`src/rtl/uart_tx_framer.sv`:
```
// Byte FIFO that collects host writes into packets and streams each committed packet to a UART transmitter.
// Latency: first byte is valid one edge after the edge that accepts the commit (pending, then IDLE->SEND).
// Backpressure: bytes pop only on tx_ready; writes into a full FIFO are dropped with an overflow pulse.
module uart_tx_framer #(
   parameter int DEPTH  = 16,
   parameter int ADDR_W = 4
) (
   input  logic              clock,
   input  logic              reset_n,
   input  logic [7:0]        wr_data,
   input  logic              wr_en,
   input  logic              wr_commit,
   input  logic              tx_ready,
   output logic [7:0]        tx_data_byte,
   output logic              tx_data_valid,
   output logic [9:0]        tx_no_bytes,
   output logic              full,
   output logic              busy,
   output logic              overflow,
   output logic              commit_err
);

   typedef enum logic {IDLE, SEND} state_t;

   localparam logic [ADDR_W:0]   CNT_FULL = (ADDR_W+1)'(DEPTH);
   localparam logic [ADDR_W:0]   CNT_ONE  = (ADDR_W+1)'(1);
   localparam logic [ADDR_W-1:0] PTR_ONE  = ADDR_W'(1);

   logic [7:0]        mem [DEPTH];
   logic [ADDR_W-1:0] wr_ptr;
   logic [ADDR_W-1:0] rd_ptr;
   logic [ADDR_W:0]   count;
   logic [9:0]        open_len;   // bytes written since the last accepted commit
   logic [9:0]        pkt_len;    // length of the committed packet waiting to start
   logic [9:0]        remaining;  // bytes still to pop in the current packet
   logic              pending;
   state_t            state;
   state_t            state_nxt;
   logic              push;
   logic              pop;
   logic              load;
   logic              commit_ok;
   logic              commit_rej;

   // Full comes from the occupancy count so a simultaneous push/pop never aliases.
   assign full          = (count == CNT_FULL);
   assign push          = wr_en & ~full;
   // A commit must close at least one byte, counting a byte written in the same cycle.
   assign commit_ok     = wr_commit & ~pending & ((open_len != 10'd0) | push);
   assign commit_rej    = wr_commit & pending;
   assign tx_data_valid = (state == SEND);
   assign tx_data_byte  = mem[rd_ptr];
   assign busy          = pending | (state == SEND);

   // Next-state decode: start a packet when one is pending, pop on each accepted byte.
   always_comb begin
      state_nxt = state;
      load      = 1'b0;
      pop       = 1'b0;
      case (state)
         IDLE: begin
            if (pending) begin
               load      = 1'b1;
               state_nxt = SEND;
            end
         end
         SEND: begin
            if (tx_ready) begin
               pop = 1'b1;
               if (remaining == 10'd1) begin
                  state_nxt = IDLE;
               end
            end
         end
         default: state_nxt = IDLE;
      endcase
   end

   // FSM state register.
   always_ff @(posedge clock or negedge reset_n) begin
      if (!reset_n) begin
         state <= IDLE;
      end else begin
         state <= state_nxt;
      end
   end

   // Storage array; contents need no reset because the read side only exposes written bytes.
   always_ff @(posedge clock) begin
      if (push) begin
         mem[wr_ptr] <= wr_data;
      end
   end

   // Circular pointers and occupancy count.
   always_ff @(posedge clock or negedge reset_n) begin
      if (!reset_n) begin
         wr_ptr <= '0;
         rd_ptr <= '0;
         count  <= '0;
      end else begin
         if (push) begin
            wr_ptr <= wr_ptr + PTR_ONE;
         end
         if (pop) begin
            rd_ptr <= rd_ptr + PTR_ONE;
         end
         case ({push, pop})
            2'b10:   count <= count + CNT_ONE;
            2'b01:   count <= count - CNT_ONE;
            default: count <= count;
         endcase
      end
   end

   // Packet bookkeeping: open/committed lengths, hand-off to the sender, error pulses.
   always_ff @(posedge clock or negedge reset_n) begin
      if (!reset_n) begin
         open_len    <= '0;
         pkt_len     <= '0;
         remaining   <= '0;
         pending     <= 1'b0;
         tx_no_bytes <= '0;
         overflow    <= 1'b0;
         commit_err  <= 1'b0;
      end else begin
         overflow   <= wr_en & full;
         commit_err <= commit_rej;
         if (commit_ok) begin
            open_len <= '0;
            pkt_len  <= open_len + {9'd0, push};
            pending  <= 1'b1;
         end else if (push) begin
            open_len <= open_len + 10'd1;
         end
         // load needs pending=1 and commit_ok needs pending=0, so these never collide.
         if (load) begin
            pending     <= 1'b0;
            tx_no_bytes <= pkt_len;
            remaining   <= pkt_len;
         end else if (pop) begin
            remaining <= remaining - 10'd1;
         end
      end
   end

endmodule
```
`config.mk`:
```
export PLATFORM = ihp-sg13g2
export DESIGN_NAME = uart_tx_framer
export DESIGN_NICKNAME = d
export VERILOG_FILES = /design/src/rtl/uart_tx_framer.sv
export SDC_FILE = /design/constraint.sdc
export NUM_CORES = 1
export LEC_CHECK = 0
export BUFFER_PORTS_ARGS = -buffer_cell sg13g2_buf_2
export CORE_MARGIN = 20
export CORE_UTILIZATION = 62
export CTS_BUF_LIST = sg13g2_buf_4 sg13g2_buf_8
export CTS_CLUSTER_DIAMETER = 200
export DETAILED_ROUTE_END_ITERATION = 12
export HOLD_SLACK_MARGIN = 0.02
export PLACE_DENSITY = 0.81
export SYNTH_ARGS = -nofsm -noshare
export SYNTH_HDL_FRONTEND = slang
export SYNTH_SLANG_ARGS = --single-unit
```
`constraint.sdc`:
```
create_clock -name clock -period 1.4 [get_ports clock]
set_clock_uncertainty 0.1 [all_clocks]
set_input_delay 0.14 -clock clock [delete_from_list [all_inputs] [get_ports clock]]
set_output_delay 0.14 -clock clock [all_outputs]
set_load 0.05 [all_outputs]
```
# == After elaboration in Yosys (flattened, before gate mapping) ==
# Memory sizes are Yosys's and may differ from the RTL's.
# Cells that the tools add are included.
# word_totals
regBits,57
ramBits,128
inputBits,13
output_inout_bits,23
word_cells,54
n_memories,1
# mem_list
memory,depth,word_bits,rd,rd_clocked_by_memory_dff,wr,line,source
mem,16,8,1,0,1,29,logic [7:0] mem [DEPTH];
# classes
addsub,7
eq_ne,4
mux,16
bitwise_logic,10
reduce_logical,5
# ops
operator,count
10-bit two-way mux,4
10-bit by 1-bit adder with 10-bit output,1
10-bit by 1-bit adder with 10-bit output (second input constant),1
10-bit by 1-bit equality test with 1-bit output (second input constant),1
1-bit two-way mux,10
5-bit case mux with 2 select lines,1
10-bit nonzero test,1
10-bit by 1-bit subtractor with 10-bit output (second input constant),1
4-bit by 1-bit adder with 4-bit output (second input constant),2
2-bit nonzero test,4
5-bit by 1-bit adder with 5-bit output (second input constant),1
1-bit bitwise AND,5
5-bit equality test (second input constant),1
5-bit by 1-bit subtractor with 5-bit output (second input constant),1
1-bit inverter,3
2-bit by 1-bit equality test with 1-bit output (second input constant),1
2-bit equality test (second input constant),1
1-bit bitwise OR,2
1-bit case mux with 2 select lines,1

# == Depth between registers and ports, before layout ==
# Gate-level depths: netlist of the first run.
# logic_depth
depth_word,7
mapped_depth,9
ltp_nobuf,5

# == Worst setup path after synthesis of the first run ==
# Ideal clock, no wire load.
# synth_path
path_kind,register to output
start,register rd_ptr[0]
end,output port tx_data_byte[1]
t_arrival_ns,1.194
t_required_ns,1.160
path_slack_ns,-0.034
stages_incl_launch_ff,6
n_path_buf,2
cell_sequence,dfrbpq_1 > buf_4 > buf_2 > mux4_1 > a21oi_1 > o21ai_1
# synth_via
elab_chain_cells,1
# synth_lines
element,line,source
start: declaration,31,logic [ADDR_W-1:0] rd_ptr;
start signal: assignment,106,rd_ptr <= rd_ptr + PTR_ONE;
memory read 16 x 8 bit,-,
end: declaration,14,"output logic [7:0] tx_data_byte,"
# No other way between the ends.

# == Final worst setup path of the first run ==
# layout_path
start,register rd_ptr[0]
end,output port tx_data_byte[7]
# Same word-level chain as after synthesis.

==> metrics.txt, run 1 <==
share of cells above drive strength 1 between 15 and 20%; Crit Path Max Fanout 6; first-pass GRT wire length 40.6 mm; fin crit share 113%; Root Buffer buf_8; aggregate global routing overflow 0; CTS buffer count 49; max-fanout violation count 1; Leak Pwr 510 nW; total wire length around 26 mm; Die Ht 199 µm; vias 5,513; clk slew on worst S/H paths 30 ps; Hold Path Stages 3; wire length on Metal3 roughly 11 mm; Mean Syn Cell Area 24.5 µm²; Initial Util 63.8%; Final WS setup -177 ps; max cap viols 0; TAP cells 0; Setup Crit Path Kind reg2out; placed cell area 17,200 µm²; initial antenna violation count 0; area leader, netlist dfrbpq_1; Antenna Nets Post-Route 0; hold_sp tx_ready; count of cell types in the netlist 32; maximum number of pins on one net before global-route repair 17; die area 39,600 µm²; status finished, violations left; max_slew headroom about nine tenths; VDD IR-drop max 0.0185 V; Hold Slack approximately 66 ps; drt first pass iters 4; Req. time, crit path approximately 1200 ps; Avg WL per Cell 28.3 µm; Slew @ Worst Pin between 200 and 300 ps; fmax 634 MHz; CP Launch Type register; Metal2 Wirelength 14.6 mm; Metal4 wire length 611 µm; fin. max-slew vios 0; Core Region 24,500 µm²; Final Cell Area around 19,000 µm²; Synth top area share between 50% and 60%; r2r worst-path depth 6; DRT iter0 DRCs 245; Hold Path Class in2reg; FF-to-FF Start count[0]; share of the yosys chip area belonging to registers a little under 60%; failing checks max-fanout violations, negative setup slack; most common cell after layout, fill and taps aside dfrbpq_1; FF+latch count, synth 185; via/cell ratio 6.02; Final Net Count 924; Final Hold Vio Count 0; Fill cells between 800 and 900; DRC 0; CTS tree built; most frequent cells in the layout dfrbpq_1 (180), mux2_1 (143), tiehi (128); I/O pins 36; GRT Util Overall 8.89%; Pwr Density 1160 nW/µm²; top cells by area, synth dfrbpq_1 (58%), mux2_1 (17%), mux4_1 (8.5%); Antenna Cells 0; Final Critical Period 1580 ps; ys flop type dfrbpq_1; mapped cell area 15,700 µm²; standard-cell rows 41; clk sink count about 190; gp weighted congestion just under 0.5; RSZ-0062 raised after global routing true; Die Width 199 µm; Hold EP rd_ptr[0]; Max clock buf depth 3; vias in the first global route about 6,000; Area Overhead vs Synth 21.4%; Crit. End Element output pin; worst flop-to-flop path endpoint mem[12][6]; YS warnings 1; hpwl dp between 15 and 20 mm; port bufs 35; # setup viols final 8; H-tree Lvls 5; FF-to-FF setup slack 50 ps; Data arrival, critical path 1340 ps; Post-Synthesis Cells 640; clock latency on the worst-skew pair 310 ps
## kinds of logic after synthesis
group	Yosys count	synth area share [%]
compound gates	52	3.21
xor+xnor	23	2.13
buf+inv	74	4.68
flops	185	57.8
mux	178	25.1
other cells	1	0.0463
simple gates	127	7.03
## sequential cells by signal, indices dropped and copies added (netlist names)
signal         count
commit_err         1
tx_no_bytes       10
pending            1
remaining         10
mem              128
pkt_len           10
rd_ptr             4
count              5
tx_data_valid      1
open_len          10
wr_ptr             4
overflow           1
## final cells by class
| class | count | area [µm²] | share of cell area (%) |
|---|---|---|---|
| flip-flops and latches | 185 | 9070 | 47.7 |
| multi-input cells | 380 | 5910 | 31.1 |
| tie cells | 128 | 929 | 4.89 |
| clock inverters | 7 | 38.1 | 0.200 |
| repair buffers | 156 | 1850 | 9.74 |
| inverters | 11 | 61.7 | 0.324 |
| clock buffers | 49 | 1160 | 6.08 |
## synthesized netlist by cell type, types with 9 or more instances
cell type,count
a21oi_1,11
nand2_1,35
buf_4,21
inv_1,11
nand3_1,9
xnor2_1,13
nor2_1,35
mux4_1,35
xor2_1,10
nor2b_1,11
dfrbpq_1,185
buf_1,31
o21ai_1,32
mux2_1,143
## metrics by stage
stage	power (mW)	setup slack [ps]	setup TNS [ps]	std cells	utilization [%]
finish	22.0	-177	-1230	916	77.5
global route	22.9	-265	-2010	916	77.5
CTS	21.8	-215	-1400	900	76.5
detailed placement	17.3	-40.9	-377	831	70.1
global placement	17.0	1.64	0	831	70.1
floorplan	15.7	2.07	0	767	-
## critical path, cell delays in order, from the launching register on
cell and delay (ps):
dfrbpq_2 220, buf_8 100, buf_16 70, buf_1 90, mux4_1 240, mux4_1 210
buf_8 100
## power by group
group	internal, mW	switching [mW]
clock network	2.58	1.50
registers	10.3	0.953
logic	3.92	2.74
## worst max-delay path by stage
stage / from / cells after the start / end
final: rd_ptr[0] / 6 / tx_data_byte[7]
after global routing: rd_ptr[0] / 6 / tx_data_byte[6]
after CTS: rd_ptr[0] / 7 / tx_data_byte[2]
after detailed placement: count[2] / 7 / mem[13][2]
after global placement: count[2] / 7 / mem[13][3]
after floorplan: rd_ptr[2] / 5 / tx_data_byte[5]
## what timing repair did
action	4_1_cts	5_1_grt
gates resized for setup	25	20
setup buffers	6	16
endpoints found under the setup margin	34	142
hold buffers	7	0
hold endpoints to repair	17	0
pin swaps	4	10
## routing by layer
metal	global-route usage [%]	vias to the layer above	part of all wire [%]
Metal1	-	2872	-
Metal2	22.9	2522	56
Metal3	13.6	117	41
Metal4	0.102	2	2.4
Metal5	0	-	0.027
Power figures use the tool's default switching activity.
==> run 2: changes to the inputs <==
--- a/config.mk
+++ b/config.mk
@@ -13,6 +13,7 @@
 export DETAILED_ROUTE_END_ITERATION = 12
 export HOLD_SLACK_MARGIN = 0.02
 export PLACE_DENSITY = 0.81
+export REMOVE_ABC_BUFFERS = 1
 export SYNTH_ARGS = -nofsm -noshare
 export SYNTH_HDL_FRONTEND = slang
 export SYNTH_SLANG_ARGS = --single-unit
==> run 2 against run 1 <==
Against the previous run: the flow still finishes with violations (max-fanout violations, negative setup slack); clock power barely moved; non-clock buffer count fell by 10; register-to-register slack barely moved; worst hold slack improved by 56 ps; total power fell by 1.6%; routed wire length rose by 1.6%; sequential power barely moved.
==> metrics.txt, run 2 (synthesized netlist as in run 1, its figures left out) <==
Sum Neg Setup Slack -1420 ps (-184 ps); aggregate global routing overflow 0 (unchanged); most common cell after layout, fill and taps aside dfrbpq_1; initial antenna violation count 0 (unchanged); drt first pass iters 4 (unchanged); Leak Pwr 514 nW (+0.86%); Initial Util 63.8% (unchanged); Max clock buf depth 3 (unchanged); Fill cells 901 (+3.3%); placed cell area 17,000 µm² (-0.95%); max reg flops 128 (unchanged); port bufs 35 (unchanged); via/cell ratio 6.19 (+2.9%); Final Hold Vio Count 0 (unchanged); Cell Count, Final, Fillers Out 906 (-1.1%); CTS buffer count 49 (unchanged); Hold Path Stages 3 (unchanged); Worst Setup SP rd_ptr[0]; most frequent cells in the layout dfrbpq_1 (182), mux2_1 (143), tiehi (128); fin crit share 115% (+2.5 points); status finished, violations left; Crit. End Element output pin; Die Width 199 µm (unchanged); Final Cell Area 18,800 µm² (-1.2%); Final Critical Period 1610 ps (+34.9 ps); hold_sp wr_data[7]; max_slew headroom 88.4% (-0.10 points); fmax 620 MHz (-2.2%); Util after Layout 76.6% (-0.89 points); first-pass GRT wire length 40.9 mm (+0.71%); Crit Path Max Fanout 8 (+2); Root Buffer buf_8; DRT iter0 DRCs 284 (+16%); die area 39,600 µm² (unchanged); Metal2 usage 23.4% (+0.41 points); Final WS setup -212 ps (-34.9 ps); GR Metal4 Demand/Resource 0.170% (+0.068 points); total power 21.7 mW (-1.6%); Final Net Count 914 (-1.1%); CTS tree built; Die Ht 199 µm (unchanged); # setup viols final 9 (+1); DRC 0 (unchanged); Antenna Cells 0 (unchanged); vias in the first global route 5,956 (+0.66%); share of cells above drive strength 1 16.2% (+0.29 points); hpwl dp 18.6 mm (about the same); max-fanout violation count 1 (unchanged); r2r worst-path depth 9 (+3); Post-Place Cells 825 (-0.72%); GR peak layer Metal2; Slew @ Worst Pin 292 ps (+2.60 ps); vias 5,609 (+1.7%); Pwr Density 1150 nW/µm² (-0.43%); failing checks max-fanout violations, negative setup slack; Setup Crit Path Kind reg2out; Core Region 24,500 µm² (unchanged); VDD IR-drop max 0.00975 V (-47%); gp weighted congestion 0.504 (+4.7%); Avg WL per Cell 29.1 µm (+2.7%); total wire length 26.4 mm (+1.6%); FF-to-FF Start count[1]; Antenna Nets Post-Route 0 (unchanged); clk sink count 185 (unchanged); standard-cell rows 41 (unchanged); CP Launch Type register; Hold Slack 122 ps (+56.2 ps); max cap viols 0 (unchanged); clock latency on the worst-skew pair 310 ps (about the same); Largest Register mem; Data arrival, critical path 1370 ps (+30 ps); RSZ-0062 raised after global routing true; TAP cells 0 (unchanged); Metal3 GRT Util 13.5% (-0.070 points); Req. time, crit path 1160 ps (about the same); clk slew on worst S/H paths 30 ps (about the same); Place WS -1.27 ps (+39.7 ps); fin. max-slew vios 0 (unchanged); H-tree Lvls 5 (unchanged); GRT Util Overall 8.97% (+0.084 points); maximum number of pins on one net before global-route repair 17 (unchanged); I/O pins 36 (unchanged); Hold Path Class in2reg; Area Overhead vs Synth 20.0%
## run 2: cell count changes in the layout (fill, tap and decap cells not counted), sizes merged
cell         previous run  this run
buf                   198       185
dlygate4sd3             7        10
## run 2: metal layers
metal / part of all wire (%) / wire, µm
Metal2: 56 / 14900
Metal3: 41 / 10700
Metal4: 2.5 / 661
Metal5: 0.41 / 107
## run 2: worst max-delay path: stages, from the launching register on
cell and delay (ps):
dfrbpq_2 230, buf_16 110, buf_1 70, mux4_1 210, nor2b_1 130, a21oi_2 50, o21ai_1 100, buf_4 160
## run 2: final timing paths
check	end	slack (ps)
max	tx_data_byte[5]	-210
min	mem[12][7]	120
max reg2reg	pkt_len[3]	40
min reg2reg	pkt_len[7]	180
max in group asynchronous	tx_no_bytes[6]	400
min in group asynchronous	open_len[2]	350
## run 2: where the power goes
group	internal (mW)	switching, mW
registers	10.3	0.988
logic	3.58	2.74
clock network	2.58	1.47
## run 2: layout make-up
cell class              instances  area (µm²)  share of cell area, %
flip-flops and latches        185        9070                   48.2
multi-input cells             380        5940                   31.6
repair buffers                146        1610                   8.54
clock buffers                  49        1160                   6.15
tie cells                     128         929                   4.94
inverters                      11        59.9                  0.319
clock inverters                 7        38.1                  0.203
## run 2: timing repair
item	4_1_cts	5_1_grt
setup endpoints to repair	16	102
hold buffers	10	0
gates resized for setup	21	23
setup buffers	5	10
endpoints found under the hold margin	27	0
pin swaps	3	12
